The PDK used here is IHP SG13G2 with a modified .lib file: the timing, capacitance and power values were changed, while the .lef, .gds and wire RC files are unchanged. All results below are for the modified .lib, and differ from what the original PDK gives.

**src/rtl/alu_cmd_sequencer.sv**
```systemverilog
// Byte-stream command front-end and result back-end for the ALU stage.
// Optional partial-frame receive timeout: define ALU_SEQ_RX_TIMEOUT_EN.
module alu_cmd_sequencer #(
  parameter int DATA_WIDTH = 8,
  parameter int FUNC_WIDTH = 4,
  parameter int RX_TIMEOUT = 1024
) (
  input  logic                    CLK,
  input  logic                    RST,
  input  logic [DATA_WIDTH-1:0]   RX_DATA,
  input  logic                    RX_VALID,
  output logic [DATA_WIDTH-1:0]   A,
  output logic [DATA_WIDTH-1:0]   B,
  output logic [FUNC_WIDTH-1:0]   ALU_FUNC,
  output logic                    ALU_EN,
  input  logic [2*DATA_WIDTH-1:0] ALU_OUT,
  input  logic                    ALU_OUT_VALID,
  output logic [DATA_WIDTH-1:0]   TX_DATA,
  output logic                    TX_VALID,
  input  logic                    TX_READY,
  output logic                    BUSY,
  output logic                    FRAME_ERR,
  output logic                    RX_DROP
);

  typedef enum logic [3:0] {
    IDLE, GET_A, GET_B, GET_FUNC, SETUP, EXEC, WAIT, TX_LO, TX_HI
  } state_t;

  state_t                  state, state_nx;
  logic                    err_nx;
  logic                    full_op;
  logic [DATA_WIDTH-1:0]   a_sh, b_sh;
  logic [2:0]              wait_cnt;
  logic [2*DATA_WIDTH-1:0] result;
  logic                    busy_st;
  logic                    to_hit;

  assign busy_st = (state inside {SETUP, EXEC, WAIT, TX_LO, TX_HI});

`ifdef ALU_SEQ_RX_TIMEOUT_EN
  localparam int TO_W = $clog2(RX_TIMEOUT + 1);
  logic [TO_W-1:0] to_cnt;
  logic            in_get;

  assign in_get = (state inside {GET_A, GET_B, GET_FUNC});
  assign to_hit = in_get && !RX_VALID && (to_cnt == TO_W'(RX_TIMEOUT - 1));

  always_ff @(posedge CLK or negedge RST) begin
    if (!RST)                   to_cnt <= '0;
    else if (!in_get || RX_VALID) to_cnt <= '0;
    else                        to_cnt <= to_cnt + 1'b1;
  end
`else
  assign to_hit = 1'b0;
`endif

  always_ff @(posedge CLK or negedge RST) begin
    if (!RST) state <= IDLE;
    else      state <= state_nx;
  end

  always_comb begin
    state_nx = state;
    err_nx   = 1'b0;
    case (state)
      IDLE:
        if (RX_VALID) begin
          if (RX_DATA[7:0] == 8'hCC)      state_nx = GET_A;
          else if (RX_DATA[7:0] == 8'hDD) state_nx = GET_FUNC;
          else                            err_nx   = 1'b1;
        end
      GET_A:    if (RX_VALID) state_nx = GET_B;
      GET_B:    if (RX_VALID) state_nx = GET_FUNC;
      GET_FUNC: if (RX_VALID) state_nx = SETUP;
      SETUP:    state_nx = EXEC;
      EXEC:     state_nx = WAIT;
      WAIT:
        if (ALU_OUT_VALID) state_nx = TX_LO;
        else if (wait_cnt == 3'd3) begin
          state_nx = IDLE;
          err_nx   = 1'b1;
        end
      TX_LO:    if (TX_READY) state_nx = TX_HI;
      TX_HI:    if (TX_READY) state_nx = IDLE;
      default:  state_nx = IDLE;
    endcase
    if (to_hit) begin
      state_nx = IDLE;
      err_nx   = 1'b1;
    end
  end

  // Operands land in shadows and commit on FUNC, so an abandoned frame leaves A/B intact.
  always_ff @(posedge CLK or negedge RST) begin
    if (!RST) begin
      A         <= '0;
      B         <= '0;
      ALU_FUNC  <= '0;
      ALU_EN    <= 1'b0;
      TX_DATA   <= '0;
      TX_VALID  <= 1'b0;
      BUSY      <= 1'b0;
      FRAME_ERR <= 1'b0;
      RX_DROP   <= 1'b0;
      full_op   <= 1'b0;
      a_sh      <= '0;
      b_sh      <= '0;
      wait_cnt  <= '0;
      result    <= '0;
    end else begin
      ALU_EN    <= (state_nx == EXEC);
      TX_VALID  <= (state_nx inside {TX_LO, TX_HI});
      BUSY      <= (state_nx inside {SETUP, EXEC, WAIT, TX_LO, TX_HI});
      FRAME_ERR <= err_nx;
      RX_DROP   <= RX_VALID && busy_st;
      wait_cnt  <= (state == WAIT) ? wait_cnt + 3'd1 : 3'd0;
      case (state)
        IDLE:  if (RX_VALID) full_op <= (RX_DATA[7:0] == 8'hCC);
        GET_A: if (RX_VALID) a_sh <= RX_DATA;
        GET_B: if (RX_VALID) b_sh <= RX_DATA;
        GET_FUNC:
          if (RX_VALID) begin
            ALU_FUNC <= RX_DATA[FUNC_WIDTH-1:0];
            if (full_op) begin
              A <= a_sh;
              B <= b_sh;
            end
          end
        WAIT:
          if (ALU_OUT_VALID) begin
            result  <= ALU_OUT;
            TX_DATA <= ALU_OUT[DATA_WIDTH-1:0];
          end
        TX_LO: if (TX_READY) TX_DATA <= result[2*DATA_WIDTH-1:DATA_WIDTH];
        default: ;
      endcase
    end
  end

endmodule

```
**config.mk**
```make
export PLATFORM = ihp-sg13g2
export DESIGN_NAME = alu_cmd_sequencer
export DESIGN_NICKNAME = d
export VERILOG_FILES = /design/src/rtl/alu_cmd_sequencer.sv
export SDC_FILE = /design/constraint.sdc
export NUM_CORES = 1
export LEC_CHECK = 0
export BUFFER_PORTS_ARGS = -buffer_cell sg13g2_buf_2
export CAP_MARGIN = 25
export CORE_UTILIZATION = 47
export CTS_CLUSTER_DIAMETER = 30
export DETAILED_ROUTE_END_ITERATION = 8
export LIB_FILES = /design/modified/sg13g2_stdcell_typ_1p20V_25C.lib
export PLACE_DENSITY_LB_ADDON = 0.25
export SKIP_LAST_GASP = 1
export SLEW_MARGIN = 0
export SYNTH_ARGS = -nofsm -noshare
export SYNTH_HDL_FRONTEND = slang
export SYNTH_SLANG_ARGS = --single-unit
```
**constraint.sdc**
```tcl
create_clock -name CLK -period 1.9 [get_ports CLK]
set_input_delay 0.285 -clock CLK [delete_from_list [all_inputs] [get_ports CLK]]
set_output_delay 0.285 -clock CLK [all_outputs]
set_load 0.05 [all_outputs]
```
**ihp-sg13g2_excerpts/config.mk**
```make
# From ihp-sg13g2/config.mk (excerpt)
# A value set with ?= is a default, which the design's own settings replace.
export DONT_USE_CELLS += \
sg13g2_lgcp_1 \
sg13g2_sighold \
sg13g2_slgcp_1 \
sg13g2_dfrbp_2
export IO_PLACER_V ?= Metal2
export IO_PLACER_H ?= Metal3
export MIN_ROUTING_LAYER    ?= Metal2
export MAX_ROUTING_LAYER    ?= Metal5
```
**ihp-sg13g2_excerpts/tech.lef**
```lef
# From ihp-sg13g2/lef/sg13g2_tech.lef (excerpt)
LAYER Metal2
  TYPE ROUTING ;
  DIRECTION VERTICAL ;
  PITCH 0.48 ;
  WIDTH 0.20 ;
END Metal2
LAYER Metal3
  TYPE ROUTING ;
  DIRECTION HORIZONTAL ;
  PITCH 0.42 ;
  WIDTH 0.20 ;
END Metal3
LAYER Metal4
  TYPE ROUTING ;
  DIRECTION VERTICAL ;
  PITCH 0.48 ;
  WIDTH 0.20 ;
END Metal4
LAYER Metal5
  TYPE ROUTING ;
  DIRECTION HORIZONTAL ;
  PITCH 0.42 ;
  WIDTH 0.20 ;
END Metal5
# From ihp-sg13g2/lef/sg13g2_stdcell.lef (excerpt)
SITE CoreSite
  CLASS CORE ;
  SIZE 0.48 BY 3.78 ;
END CoreSite
```
**ihp-sg13g2_excerpts/setRC.tcl**
```tcl
# From ihp-sg13g2/setRC.tcl (excerpt)
# Resistance in kohm and capacitance in pF, per um of wire. Final timing uses extracted values instead.
set_layer_rc -layer Metal2 -resistance 2.53519E-03 -capacitance 1.69121E-04
set_layer_rc -layer Metal3 -resistance 1.54329E-03 -capacitance 1.82832E-04
set_layer_rc -layer Metal4 -resistance 6.31424E-04 -capacitance 1.66454E-04
set_layer_rc -layer Metal5 -resistance 6.84051E-04 -capacitance 8.57431E-05
set_wire_rc -signal -resistance 2.07259E-03 -capacitance 1.73072E-04
set_wire_rc -clock -resistance 2.48603E-03 -capacitance 1.44812E-04
```
**ihp-sg13g2_excerpts/modified/cells.lib**
```liberty
/* modified .lib (not the original values) */
/* An excerpt, not the whole library; the values are the modified ones that the flow read. It holds,
   for a selection of cell families, the type with the most instances after synthesis (run 1). Some
   cells of the worst setup path after synthesis (run 1) are included. Delay tables are given for
   some arcs of that path, cut to the rows and columns near its slews and loads. Where several
   tables fit an arc's edges, the slowest sets its delay; tables that set no delay on this path are
   left out. The other tables are samples, cut to their first index points. Other cells, attributes
   and tables are omitted. */
/* /design/modified/sg13g2_stdcell_typ_1p20V_25C.lib (modified) */
library (sg13g2_stdcell_typ_1p20V_25C) {
  delay_model : table_lookup;
  capacitive_load_unit (1,pf);
  leakage_power_unit : "1pW";
  time_unit : "1ns";
  voltage_unit : "1V";
  nom_voltage : 1.2;
  power_lut_template (POWER_7x7ds1) {
    variable_1 : input_transition_time;
    variable_2 : total_output_net_capacitance;
  }
  lu_table_template (TIMING_DELAY_7x7ds1) {
    variable_1 : input_net_transition;
    variable_2 : total_output_net_capacitance;
  }
  power_lut_template (passive_POWER_7x1ds1) {
    variable_1 : input_transition_time;
  }
  cell (sg13g2_a21oi_1) {
    area : 9.072;
    cell_leakage_power : 248.415;
    pin (Y) {
      direction : "output";
      function : "!((A1*A2)+B1)";
      timing () {
        related_pin : "A1";
        timing_sense : negative_unate;
        timing_type : combinational;
        cell_rise (TIMING_DELAY_7x7ds1) {
          index_1 ("0.0186, 0.0966");
          index_2 ("0.001, 0.0234");
          values ( \
            "0.0530085, 0.201934", \
            "0.082092, 0.238613" \
          );
        }
      }
    }
    pin (A1) {
      direction : "input";
      capacitance : 0.00316462;
      rise_capacitance : 0.00313522;
      fall_capacitance : 0.00319402;
    }
    pin (A2) {
      direction : "input";
      capacitance : 0.00320196;
      rise_capacitance : 0.00325061;
      fall_capacitance : 0.00315332;
    }
    pin (B1) {
      direction : "input";
      capacitance : 0.0030222;
      rise_capacitance : 0.00309624;
      fall_capacitance : 0.00294818;
    }
  }
  cell (sg13g2_and2_2) {
    area : 10.8864;
    cell_leakage_power : 422.743;
    pin (X) {
      direction : "output";
      function : "(A*B)";
      timing () {
        related_pin : "B";
        timing_sense : positive_unate;
        timing_type : combinational;
        cell_rise (TIMING_DELAY_7x7ds1) {
          index_1 ("0.174, 0.3294");
          index_2 ("0.001, 0.0468");
          values ( \
            "0.167745, 0.26089", \
            "0.210687, 0.308113" \
          );
        }
      }
    }
    pin (A) {
      direction : "input";
      capacitance : 0.00264019;
      rise_capacitance : 0.00264435;
      fall_capacitance : 0.00263602;
    }
    pin (B) {
      direction : "input";
      capacitance : 0.00265535;
      rise_capacitance : 0.00271587;
      fall_capacitance : 0.00259483;
    }
  }
  cell (sg13g2_buf_2) {
    area : 9.072;
    cell_leakage_power : 283.21;
    pin (X) {
      direction : "output";
      function : "A";
    }
    pin (A) {
      direction : "input";
      capacitance : 0.0031693;
      rise_capacitance : 0.00322223;
      fall_capacitance : 0.00311638;
    }
  }
  cell (sg13g2_buf_8) {
    area : 23.5872;
    pin (X) {
      direction : "output";
      function : "A";
      timing () {
        related_pin : "A";
        timing_sense : positive_unate;
        timing_type : combinational;
        cell_rise (TIMING_DELAY_7x7ds1) {
          index_1 ("0.0186, 0.0966, 0.174");
          index_2 ("0.001, 0.1872, 0.312");
          values ( \
            "0.103919, 0.239402, 0.320995", \
            "0.174242, 0.311913, 0.393228", \
            "0.219993, 0.361316, 0.442457" \
          );
        }
      }
    }
    pin (A) {
      direction : "input";
      capacitance : 0.0103646;
      rise_capacitance : 0.0105377;
      fall_capacitance : 0.0101915;
    }
  }
  cell (sg13g2_dfrbpq_1) {
    area : 48.9888;
    cell_leakage_power : 765.774;
    pin (Q) {
      direction : "output";
      function : "IQ";
      timing () {
        related_pin : "CLK";
        timing_sense : non_unate;
        timing_type : rising_edge;
        cell_fall (TIMING_DELAY_7x7ds1) {
          index_1 ("0.0186, 0.0966");
          index_2 ("0.001, 0.0234, 0.039");
          values ( \
            "0.206742, 0.280218, 0.3266", \
            "0.257138, 0.330783, 0.377348" \
          );
        }
      }
    }
    pin (CLK) {
      direction : "input";
      capacitance : 0.00312974;
      rise_capacitance : 0.00335537;
      fall_capacitance : 0.0028665;
      internal_power () {
        rise_power (passive_POWER_7x1ds1) {
          index_1 ("0.0186, 0.0966, 0.174");
          values ( \
            "0.0145818, 0.0140719, 0.0141067" \
          );
        }
      }
    }
    pin (D) {
      direction : "input";
      capacitance : 0.00160417;
      rise_capacitance : 0.00159277;
      fall_capacitance : 0.00161558;
    }
    pin (RESET_B) {
      direction : "input";
      capacitance : 0.00574793;
      rise_capacitance : 0.00575915;
      fall_capacitance : 0.00573857;
    }
    ff (IQ,IQN) {
      clear : "RESET_B'";
      clocked_on : "CLK";
      next_state : "D";
    }
  }
  cell (sg13g2_inv_1) {
    area : 5.4432;
    cell_leakage_power : 129.157;
    pin (Y) {
      direction : "output";
      function : "!(A)";
      timing () {
        related_pin : "A";
        timing_sense : negative_unate;
        timing_type : combinational;
        cell_rise (TIMING_DELAY_7x7ds1) {
          index_1 ("0.0186, 0.0966, 0.174");
          index_2 ("0.001, 0.0234");
          values ( \
            "0.0335205, 0.138382", \
            "0.0649284, 0.207628", \
            "0.0806187, 0.262479" \
          );
        }
      }
    }
    pin (A) {
      direction : "input";
      capacitance : 0.00235131;
      rise_capacitance : 0.00239374;
      fall_capacitance : 0.00230888;
    }
  }
  cell (sg13g2_mux2_1) {
    area : 18.144;
    cell_leakage_power : 406.459;
    pin (X) {
      direction : "output";
      function : "(!S*A0)+(S*A1)";
      timing () {
        related_pin : "S";
        timing_sense : negative_unate;
        timing_type : combinational;
        when : "(A0 * !A1)";
        cell_fall (TIMING_DELAY_7x7ds1) {
          index_1 ("0.0186, 0.0966");
          index_2 ("0.001, 0.0234");
          values ( \
            "0.158012, 0.23334", \
            "0.196071, 0.271317" \
          );
        }
      }
      internal_power () {
        related_pin : "S";
        rise_power (POWER_7x7ds1) {
          index_1 ("0.0186, 0.0966");
          index_2 ("0.001, 0.0234");
          values ( \
            "0.00744295, 0.00775504", \
            "0.00736805, 0.00766432" \
          );
        }
      }
    }
    pin (A0) {
      direction : "input";
      capacitance : 0.00230786;
      rise_capacitance : 0.0023431;
      fall_capacitance : 0.00227261;
    }
    pin (A1) {
      direction : "input";
      capacitance : 0.00239423;
      rise_capacitance : 0.00242933;
      fall_capacitance : 0.00235913;
    }
    pin (S) {
      direction : "input";
      capacitance : 0.00419176;
      rise_capacitance : 0.00423017;
      fall_capacitance : 0.00415334;
    }
  }
  cell (sg13g2_nand2_1) {
    area : 7.2576;
    cell_leakage_power : 112.931;
    pin (Y) {
      direction : "output";
      function : "!(A*B)";
    }
    pin (A) {
      direction : "input";
      capacitance : 0.00230874;
      rise_capacitance : 0.00234211;
      fall_capacitance : 0.00227538;
    }
    pin (B) {
      direction : "input";
      capacitance : 0.0023825;
      rise_capacitance : 0.00247682;
      fall_capacitance : 0.00228816;
    }
  }
  cell (sg13g2_nand2b_2) {
    area : 14.5152;
    pin (Y) {
      direction : "output";
      function : "!(!A_N*B)";
      timing () {
        related_pin : "A_N";
        timing_sense : positive_unate;
        timing_type : combinational;
        cell_fall (TIMING_DELAY_7x7ds1) {
          index_1 ("0.0186, 0.0966, 0.174");
          index_2 ("0.001, 0.0468");
          values ( \
            "0.138952, 0.310584", \
            "0.201939, 0.373941", \
            "0.245089, 0.419209" \
          );
        }
      }
    }
    pin (A_N) {
      direction : "input";
      capacitance : 0.00175974;
      rise_capacitance : 0.00178567;
      fall_capacitance : 0.00173382;
    }
    pin (B) {
      direction : "input";
      capacitance : 0.00449253;
      rise_capacitance : 0.0045667;
      fall_capacitance : 0.00441835;
    }
  }
  cell (sg13g2_nor2_1) {
    area : 7.2576;
    cell_leakage_power : 111.947;
    pin (Y) {
      direction : "output";
      function : "!(A+B)";
    }
    pin (A) {
      direction : "input";
      capacitance : 0.00325353;
      rise_capacitance : 0.00322303;
      fall_capacitance : 0.00328402;
    }
    pin (B) {
      direction : "input";
      capacitance : 0.00312339;
      rise_capacitance : 0.00320226;
      fall_capacitance : 0.00304451;
    }
  }
  cell (sg13g2_nor3_2) {
    area : 16.3296;
    pin (Y) {
      direction : "output";
      function : "!(A+B+C)";
      timing () {
        related_pin : "B";
        timing_sense : negative_unate;
        timing_type : combinational;
        cell_rise (TIMING_DELAY_7x7ds1) {
          index_1 ("0.0966, 0.174");
          index_2 ("0.001, 0.0468");
          values ( \
            "0.114232, 0.382065", \
            "0.13287, 0.415584" \
          );
        }
      }
    }
    pin (A) {
      direction : "input";
      capacitance : 0.00616287;
      rise_capacitance : 0.00609248;
      fall_capacitance : 0.00623325;
    }
    pin (B) {
      direction : "input";
      capacitance : 0.00615443;
      rise_capacitance : 0.00615266;
      fall_capacitance : 0.00615618;
    }
    pin (C) {
      direction : "input";
      capacitance : 0.00596188;
      rise_capacitance : 0.00614517;
      fall_capacitance : 0.00577858;
    }
  }
  cell (sg13g2_o21ai_1) {
    area : 9.072;
    cell_leakage_power : 195.026;
    pin (Y) {
      direction : "output";
      function : "!((A1+A2)*B1)";
      timing () {
        related_pin : "A1";
        timing_sense : negative_unate;
        timing_type : combinational;
        cell_rise (TIMING_DELAY_7x7ds1) {
          index_1 ("0.0186, 0.0966, 0.174");
          index_2 ("0.001, 0.0234");
          values ( \
            "0.113631, 0.380166", \
            "0.162092, 0.435254", \
            "0.193603, 0.4824" \
          );
        }
      }
    }
    pin (A1) {
      direction : "input";
      capacitance : 0.00316926;
      rise_capacitance : 0.00325633;
      fall_capacitance : 0.00308218;
    }
    pin (A2) {
      direction : "input";
      capacitance : 0.00314016;
      rise_capacitance : 0.00331589;
      fall_capacitance : 0.00296444;
    }
    pin (B1) {
      direction : "input";
      capacitance : 0.00301705;
      rise_capacitance : 0.00310164;
      fall_capacitance : 0.00293246;
    }
  }
  cell (sg13g2_or2_1) {
    area : 9.072;
    cell_leakage_power : 189.577;
    pin (X) {
      direction : "output";
      function : "(A+B)";
      timing () {
        related_pin : "A";
        timing_sense : positive_unate;
        timing_type : combinational;
        cell_rise (TIMING_DELAY_7x7ds1) {
          index_1 ("0.0186, 0.0966");
          index_2 ("0.001, 0.0234");
          values ( \
            "0.079477, 0.172501", \
            "0.131878, 0.225639" \
          );
        }
      }
      internal_power () {
        related_pin : "B";
        rise_power (POWER_7x7ds1) {
          index_1 ("0.0186, 0.0966, 0.174");
          index_2 ("0.001, 0.0234, 0.039");
          values ( \
            "0.00573665, 0.00618375, 0.00617925", \
            "0.00544639, 0.00579495, 0.00585748", \
            "0.0053995, 0.00563984, 0.00565911" \
          );
        }
      }
    }
    pin (A) {
      direction : "input";
      capacitance : 0.00224656;
      rise_capacitance : 0.00223796;
      fall_capacitance : 0.00225515;
    }
    pin (B) {
      direction : "input";
      capacitance : 0.00209038;
      rise_capacitance : 0.00213755;
      fall_capacitance : 0.0020432;
    }
  }
  cell (sg13g2_xnor2_1) {
    area : 14.5152;
    cell_leakage_power : 348.633;
    pin (Y) {
      direction : "output";
      function : "!(A^B)";
      timing () {
        related_pin : "A";
        timing_sense : non_unate;
        timing_type : combinational;
        cell_rise (TIMING_DELAY_7x7ds1) {
          index_1 ("0.0186, 0.0966");
          index_2 ("0.001, 0.0234, 0.039");
          values ( \
            "0.0761545, 0.260981, 0.386886", \
            "0.114713, 0.306016, 0.432431" \
          );
        }
      }
    }
    pin (A) {
      direction : "input";
      capacitance : 0.0053407;
      rise_capacitance : 0.00537223;
      fall_capacitance : 0.00530917;
    }
    pin (B) {
      direction : "input";
      capacitance : 0.00483389;
      rise_capacitance : 0.00485413;
      fall_capacitance : 0.00481366;
    }
  }
}
```
Results with the modified .lib:
# == Yosys cells after proc, flatten, opt, wreduce, memory -nomap -nowiden ==
# Cells that the tools add are included.
# op_classes
muxes,21
eq_ne,18
n_reduce_logical,13
add_sub_neg,1
# ops
op,count
two-way mux 4 bit,10
case mux 4 bit (9 select lines),1
equality test 4 x 3 -> 1 bit (second input constant),8
equality test 8 bit (second input constant),2
two-way mux 8 bit,2
case mux 8 bit (2 select lines),1
AND reduction 2 bit,5
nonzero test 5 bit,2
equality test 4 x 2 -> 1 bit (second input constant),2
equality test 4 bit (second input constant),2
AND reduction 3 bit,2
two-way mux 1 bit,5
equality test 4 x 1 -> 1 bit (second input constant),1
zero test 4 bit,1
inequality test 2 bit (second input constant),2
nonzero test 2 bit,2
adder 3 x 1 -> 3 bit (second input constant),1
equality test 3 x 2 -> 1 bit (second input constant),1
two-way mux 3 bit,1
case mux 1 bit (2 select lines),1
logical AND 1 bit,1
# totals
elab_cells,68
out_inout_bits,33
input_bits,29
ff_bits,73

# == Logic depth before layout (Yosys ltp) ==
# Gate-level depths: netlist (run 1).
# depth
word_depth,7
mapped_depth,6
ltp_nobuf,4

# == Least setup slack after synthesis (run 1) ==
# Ideal clock, no wire load.
# synth_timing
path_kind,reg-to-reg
start,reg state[2]
end,reg A[0]
n_path_buf,2
slack_ps,258
setup_ps,169
stages_incl_launch_ff,7
arrival_time_ps,1473
period_less_slack_ps,1642
path_cell_list,dfrbpq_1 -> nand2b_2 -> nor3_2 -> and2_2 -> buf_8 -> buf_16 -> mux2_1
# synth_between
elab_chain_cells,2
# synth_rtl
item,line,source
start: declaration,30,"state_t state, state_nx;"
start signal: assignment,60,else state <= state_nx;
equality test 4 x 2 -> 1 bit,118,case (state)
AND reduction 3 bit (no source line),n/a,
end signal: assignment,126,A <= a_sh;
end: declaration,12,"output logic [DATA_WIDTH-1:0] A,"
# No other way between the ends.
# A chain may end at the register's enable or synchronous reset.

# == Worst setup path after layout (run 1) ==
# layout_timing
start,in RX_VALID
end,reg B[7]
# layout_between
elab_chain_cells,1
# layout_rtl
item,line,source
start: declaration,11,"input logic RX_VALID,"
AND reduction 3 bit (no source line),n/a,
end signal: assignment,127,B <= b_sh;
end: declaration,13,"output logic [DATA_WIDTH-1:0] B,"
# No other way between the ends.

# == The excerpt's cells in the synthesized netlist (run 1) ==
# synth_cells_by_type
lib_cell,count,total_area_um2
dfrbpq_1,65,3184.3
mux2_1,61,1106.8
nand2_1,7,50.8
nor2_1,7,50.8
or2_1,6,54.4
inv_1,6,32.7
a21oi_1,5,45.4
buf_2,3,27.2
nor3_2,2,32.7
xnor2_1,2,29.0
o21ai_1,2,18.1
buf_8,1,23.6
nand2b_2,1,14.5
and2_2,1,10.9
other types (13),25,304.7
all cells,194,4985.9

# == Cell delays on the worst setup path before layout (run 1) ==
# Ideal clock, no wire load.
# synth_path_start
path_kind,reg-to-reg
launch_clk_at_ns,0.0000
# synth_path_arcs
lib_cell,pins,edge_in_out,in_slew_ns,load_pF,arc_delay_ns,t_out_ns
dfrbpq_1,CLK->Q,rise->fall,0.0000,0.0145,0.2390,0.2390
nand2b_2,A_N->Y,fall->fall,0.0713,0.0230,0.2641,0.5032
nor3_2,B->Y,fall->rise,0.1352,0.0227,0.2541,0.7573
and2_2,B->X,rise->rise,0.2429,0.0105,0.2066,0.9639
buf_8,A->X,rise->rise,0.0530,0.0464,0.1682,1.1321
buf_16,A->X,rise->rise,0.0700,0.0423,0.1657,1.2977
mux2_1,S->X,rise->fall,0.0498,0.0016,0.1753,1.4730
# synth_capture
arrival_time_ns,1.4730
t_required_ns,1.7306
slack_ns,0.2575

Results with the modified .lib:
==> reports/metrics.cfg, run 1 <==
[status]
status = finished with violations
violations = max-fanout violations

[drt]
viasPerCell = 5.66
wire_per_inst_um = 27.3
dr.pass1.iters = 4
drc = 0
vias = 1863
wirelength_mm = 8.99
drtIter0Drc = 87
ant_nets = 0

[timing]
max_freq_mhz = 577
tightest_slew_ps = 614
hold_slack_ps = 52.1
post-route-period-util_pct = 91.3
slew_headroom_pct = 75.5
maxSlewViolCount = 0
finalSetupTns_ps = 0
rsz0062_at_grt = false
hold_violations = 0
drv_fanout = 1
setup_violations = 0
fin_skew_ps = 5.63
min_period_ps = 1730

[grt]
first_global_vias = 2095
metal2_usage_pct = 17.2
grt_antenna_before_repair = 0
grt_max_degree = 17
grt_util_all_layers_pct = 6.68
grtUsagemetal4_pct = 0.0731
use_metal3_pct = 10.3
grt.overflow.total = 0
busiest_layer = Metal2
grt_pass1_wl_mm = 14.0

[place]
place_area_um2 = 5740
portBuffers = 61
hpwl_mm = 6.18
place.gp.congestion = 0.518
place_inst = 270

[logic_synthesis]
yosys_warnings = 1
ys_seq_elements = 65
syn_inst = 194
synth_top_cell_area_share_pct = 63.9
synth_cell_type_count = 27
netlist_area_um2 = 4990
syn_avg_cell_area_um2 = 25.7
synth_flop_cell = dfrbpq_1
synthTopCellsByArea = dfrbpq_1 (64%), mux2_1 (22%), nand4_1 (1.1%)
synth-seq-area-share_pct = 63.9
syn-num-nets = 223
synth_top_area_cell = dfrbpq_1

[cts]
cts_setup_buffers = 0
insertion_delay_ps = 740
cts_made_buffers = 17
path_clk_slew_ps = 80
ctsRootBufferMaster = buf_4
h-tree-depth = 4
cts_tree = built
cts_num_sinks = 65
clockBufferDepth = 2

[critical_path]
r2r_slack_ps = 170
crit_path_start_kind = input port
crit_path_end_kind = register
timing.rr.start = state[2]$_DFF_PN0_
cp_data_arrival_time_ps = 2330
reg2reg_depth = 5
cp_max_fo = 7
reg2reg_to = B[7]$_DFFE_PN0P_
cp.required_ps = 2490
path_class = in2reg

[floorplan]
rows = 26
die_w_um = 138
coreArea_um2 = 10100
dieHeight_um = 138
dieArea_um2 = 19000
nWellTaps = 0
boundaryPins = 62
start_util_pct = 49.4

[cells_and_area]
final_core_util_pct = 66.5
instances_no_fill = 329
final_common_cell = buf_2
fin_area_um2 = 6720
final_cell_mix = buf_2 (77), dfrbpq_1 (65), mux2_1 (61)
drive_gt1_share_pct = 33.4
area_growth_pct = 34.7
nets = 345
antenna_cells = 0

[power]
power.leakage_uw = 0.397
power.density_nw_per_um2 = 932
vdd_ir_drop_max_v = 0.00642

[flow_run]
drv_cap = 0

[hold_path]
hold_path_class = in2async

[final cells by class]
class                   instances  area (µm²)
fillers                       455        3380
flip-flops and latches         65        3180
multi-input cells             118        1680
repair buffers                108        1290
clock buffers                  32         528
inverters                       6        32.7
[registers in the layout, indices dropped and copies added, names as in the netlist]
signal     cells
wait_cnt       3
RX_DROP        1
TX_DATA        8
full_op        1
ALU_FUNC       4
ALU_EN         1
a_sh           8
B              8
result         8
TX_VALID       1
BUSY           1
state          4
FRAME_ERR      1
A              8
b_sh           8
[synth_stat cells, types with 2 or more instances]
library cell / count
nand3_1: 4
a21oi_1: 5
buf_2: 3
dfrbpq_1: 65
mux2_1: 61
or2_1: 6
o21ai_1: 2
xnor2_1: 2
nor3_1: 3
nand4_1: 5
a22oi_1: 2
nand2_1: 7
nor3_2: 2
inv_1: 6
nand2b_1: 3
nor2_1: 7
[report_power, final]
part           internal (µW)  switching [µW]  total (µW)
combinational            575             638        1210
clock                   1150             445        1600
sequential              3290             161        3450
total                   5020            1240        6260
[worst max-delay path by stage]
stage                            start                 end  slack (ps)  cells after the start
global route        state[0]$_DFF_PN0_  state[0]$_DFF_PN0_          60                      5
detailed placement            RX_VALID    B[7]$_DFFE_PN0P_         170                      6
global placement              RX_VALID  state[1]$_DFF_PN0_         160                      5
floorplan           state[2]$_DFF_PN0_    A[0]$_DFFE_PN0P_         260                      6
CTS                 state[3]$_DFF_PN0_  state[1]$_DFF_PN0_         140                      4
finish                        RX_VALID    B[7]$_DFFE_PN0P_         170                      7
[stage by stage]
step	worst slack, ps	total power [µW]
6_report	166	6260
5_1_grt	61.7	6480
4_1_cts	143	6280
3_5_place_dp	166	4670
3_3_place_gp	156	4650
2_1_floorplan	258	4260
[cells by family (layout without fill, tap and decap cells)]
group                  count (synthesis)  in the layout  synth area share [%]
AND/OR/NAND/NOR                       44             44                  8.52
multiplexers                          61             61                  22.2
buffers and inverters                 11            146                  2.58
AO/OA/AOI/OAI                         11             11                  2.25
flip-flops                            65             65                  63.9
XOR/XNOR                               2              2                 0.582
[worst max-delay path, cell delays in order]
cell	delay, ps
dlygate4sd3_1	650
buf_2	210
nand2b_2	210
nor3_2	230
and2_2	270
buf_1	260
mux2_1	220
[per-layer routing]
layer   share of wire [%]  wire length, µm
Metal4               0.26               23
Metal2                 56             5040
Metal5                  0                0
Metal3                 44             3920
[repair_timing]
action | 4_1_cts | 5_1_grt
hold buffers | 27 | 0
gates resized for setup | 0 | 1
hold endpoints to repair | 41 | 0
endpoints found under the setup margin | 0 | 2
Note: power is estimated with default switching activity, not from simulation.
==> inputs of run 2 (changes only) <==
- CORE_ASPECT_RATIO: not set -> 0.5
- MAX_ROUTING_LAYER: not set -> Metal4
- SETUP_SLACK_MARGIN: not set -> 0.5
Results with the modified .lib:
==> reports/metrics.cfg, run 2 (synthesis results as in run 1) <==
[power]
power.leakage_uw = 0.339  ; -15%
vdd_ir_drop_max_v = 0.00894  ; +39%
power.density_nw_per_um2 = 1010  ; +8.9%

[cells_and_area]
seqCellArea_um2 = 3250  ; +2.1%
final_cell_mix = mux2_1 (61), buf_2 (49), buf_8 (47)
drive_gt1_share_pct = 45.4  ; +12 points
nets = 377  ; +9.3%
multi_input_area_um2 = 1710  ; +1.7%
num-fill-cells = 309  ; -32%
antenna_cells = 0  ; unchanged
instances_no_fill = 361  ; +9.7%
area_growth_pct = 59.2
final_core_util_pct = 80.5  ; +14 points
final_common_cell = mux2_1

[drt]
wirelength_mm = 11.2  ; +25%
dr.pass1.iters = 4  ; unchanged
wl_metal2_mm = 6.17  ; +22%
viasPerCell = 5.90  ; +4.2%
wire_per_inst_um = 31.1  ; +14%
drtIter0Drc = 127  ; +46%
wl_metal3_mm = 4.69  ; +19%
ant_nets = 0  ; unchanged
dr_wl_metal4_um = 358  ; +1500%
drc = 0  ; unchanged
vias = 2130  ; +14%

[cts]
ctsRootBufferMaster = buf_8
h-tree-depth = 4  ; unchanged
cts_tree = built
cts_made_buffers = 17  ; unchanged
clockBufferDepth = 2  ; unchanged
insertion_delay_ps = 660  ; -80 ps
cts_num_sinks = 65  ; unchanged
path_clk_slew_ps = 70  ; about the same

[critical_path]
crit_path_end_kind = register
path_class = reg2reg
cp_data_arrival_time_ps = 2150  ; -180 ps
cp.required_ps = 2400  ; -90 ps
path_delay_family = buffers and inverters
critPathMaxStageDelay_ps = 300  ; -350 ps
timing.rr.start = state[2]$_DFF_PN0_
r2r_slack_ps = 250  ; +80 ps
cp_max_fo = 8  ; +1
reg2reg_depth = 5  ; unchanged
reg2reg_to = a_sh[0]$_DFFE_PN0P_
crit_path_start_kind = register
crit_buf_inv = 2  ; -1
critPathSlowestCell = dfrbpq_2
worstPathCellList = nand2b_2 > buf_1 > nor4_2 > buf_8 > mux2_1

[flow_run]
drv_cap = 0  ; unchanged

[timing]
max_freq_mhz = 606  ; +5.1%
finalSetupTns_ps = 0  ; unchanged
setup_violations = 0  ; unchanged
min_period_ps = 1650  ; -83.6 ps
drv_fanout = 1  ; unchanged
maxSlewViolCount = 0  ; unchanged
post-route-period-util_pct = 86.9  ; -4.4 points
hold_violations = 0  ; unchanged
slew_headroom_pct = 84.7  ; +9.2 points
tightest_slew_ps = 384  ; -229 ps
rsz0062_at_grt = true
fin_skew_ps = 4.49  ; -1.14 ps

[status]
status = finished with violations
violations = max-fanout violations

[grt]
use_metal3_pct = 11.9  ; +1.6 points
metal2_usage_pct = 22.1  ; +4.9 points
grtUsagemetal4_pct = 0.0249  ; -0.048 points
grt_util_all_layers_pct = 11.4  ; +4.7 points
grt_pass1_wl_mm = 17.1  ; +23%
first_global_vias = 2307  ; +10%
grt_max_degree = 17  ; unchanged
busiest_layer = Metal2
grt_antenna_before_repair = 0  ; unchanged
grt.overflow.total = 0  ; unchanged

[floorplan]
dieArea_um2 = 19500  ; +2.3%
rows = 18  ; -31%
dieHeight_um = 108  ; -22%
nWellTaps = 0  ; unchanged
die_w_um = 181  ; +31%
coreArea_um2 = 9860  ; -2.3%
start_util_pct = 50.6  ; +1.2 points
boundaryPins = 62  ; unchanged

[place]
hpwl_mm = 6.41  ; +3.7%
place_inst = 268  ; -0.74%
portBuffers = 61  ; unchanged
place.gp.congestion = 0.634  ; +22%

[hold_path]
hold_path_class = in2async

## run 2: cell count changes in the layout (fill, tap and decap cells not counted), moves of 2 or more
cell	before	now
buf_8	25	47
buf_1	10	35
buf_16	0	16
nor2_2	0	2
buf_2	77	49
nor2_1	7	5
dlygate4sd3_1	27	24
dfrbpq_2	0	37
dfrbpq_1	65	28
## run 2: worst max-delay path by stage
stage               cells after the start                from                      to  slack (ps)
floorplan                               6  state[2]$_DFF_PN0_        A[0]$_DFFE_PN0P_         300
global placement                        5            RX_VALID      state[1]$_DFF_PN0_         240
detailed placement                      5          RX_DATA[2]      state[1]$_DFF_PN0_         130
CTS                                     5  state[3]$_DFF_PN0_  TX_DATA[0]$_DFFE_PN0P_         310
global route                            5  state[2]$_DFF_PN0_     a_sh[6]$_DFFE_PN0P_         210
finish                                  5  state[2]$_DFF_PN0_     a_sh[0]$_DFFE_PN0P_         250
## run 2: timing repair
action                                  CTS  global route
setup buffers                            30             7
pin swaps                                14            12
hold buffers                             24             0
gates resized for setup                 106            13
hold endpoints to repair                 36             0
endpoints found under the setup margin   86            97
## run 2: through the flow
step	hold WS [ps]	setup slack (ps)	power, µW	cell area (µm²)
after floorplan	350	301	4330	5040
after global placement	365	242	4640	5660
after detailed placement	369	128	4670	5660
after CTS	2.59	306	7910	7810
after global routing	6.04	207	8280	7940
final	35.3	249	8050	7940
## run 2: final cells by class
class,instances,share of cell area (%)
Inverter,6,0.434
Multi-Input combinational cell,118,21.6
Timing Repair Buffer,140,25.9
Sequential cell,65,41.0
Clock buffer,32,11.2
## run 2: metal layers
metal | vias to the layer above | part of all wire (%)
Metal5 | - | 0
Metal4 | 0 | 3.2
Metal3 | 56 | 42
Metal1 | 1066 | -
Metal2 | 1008 | 55
## run 2: power by group
| group | total [µW] | internal, µW | switching, µW |
|---|---|---|---|
| Sequential | 3590 | 3350 | 241 |
| Clock | 2660 | 2070 | 589 |
| Combinational | 1800 | 1060 | 735 |
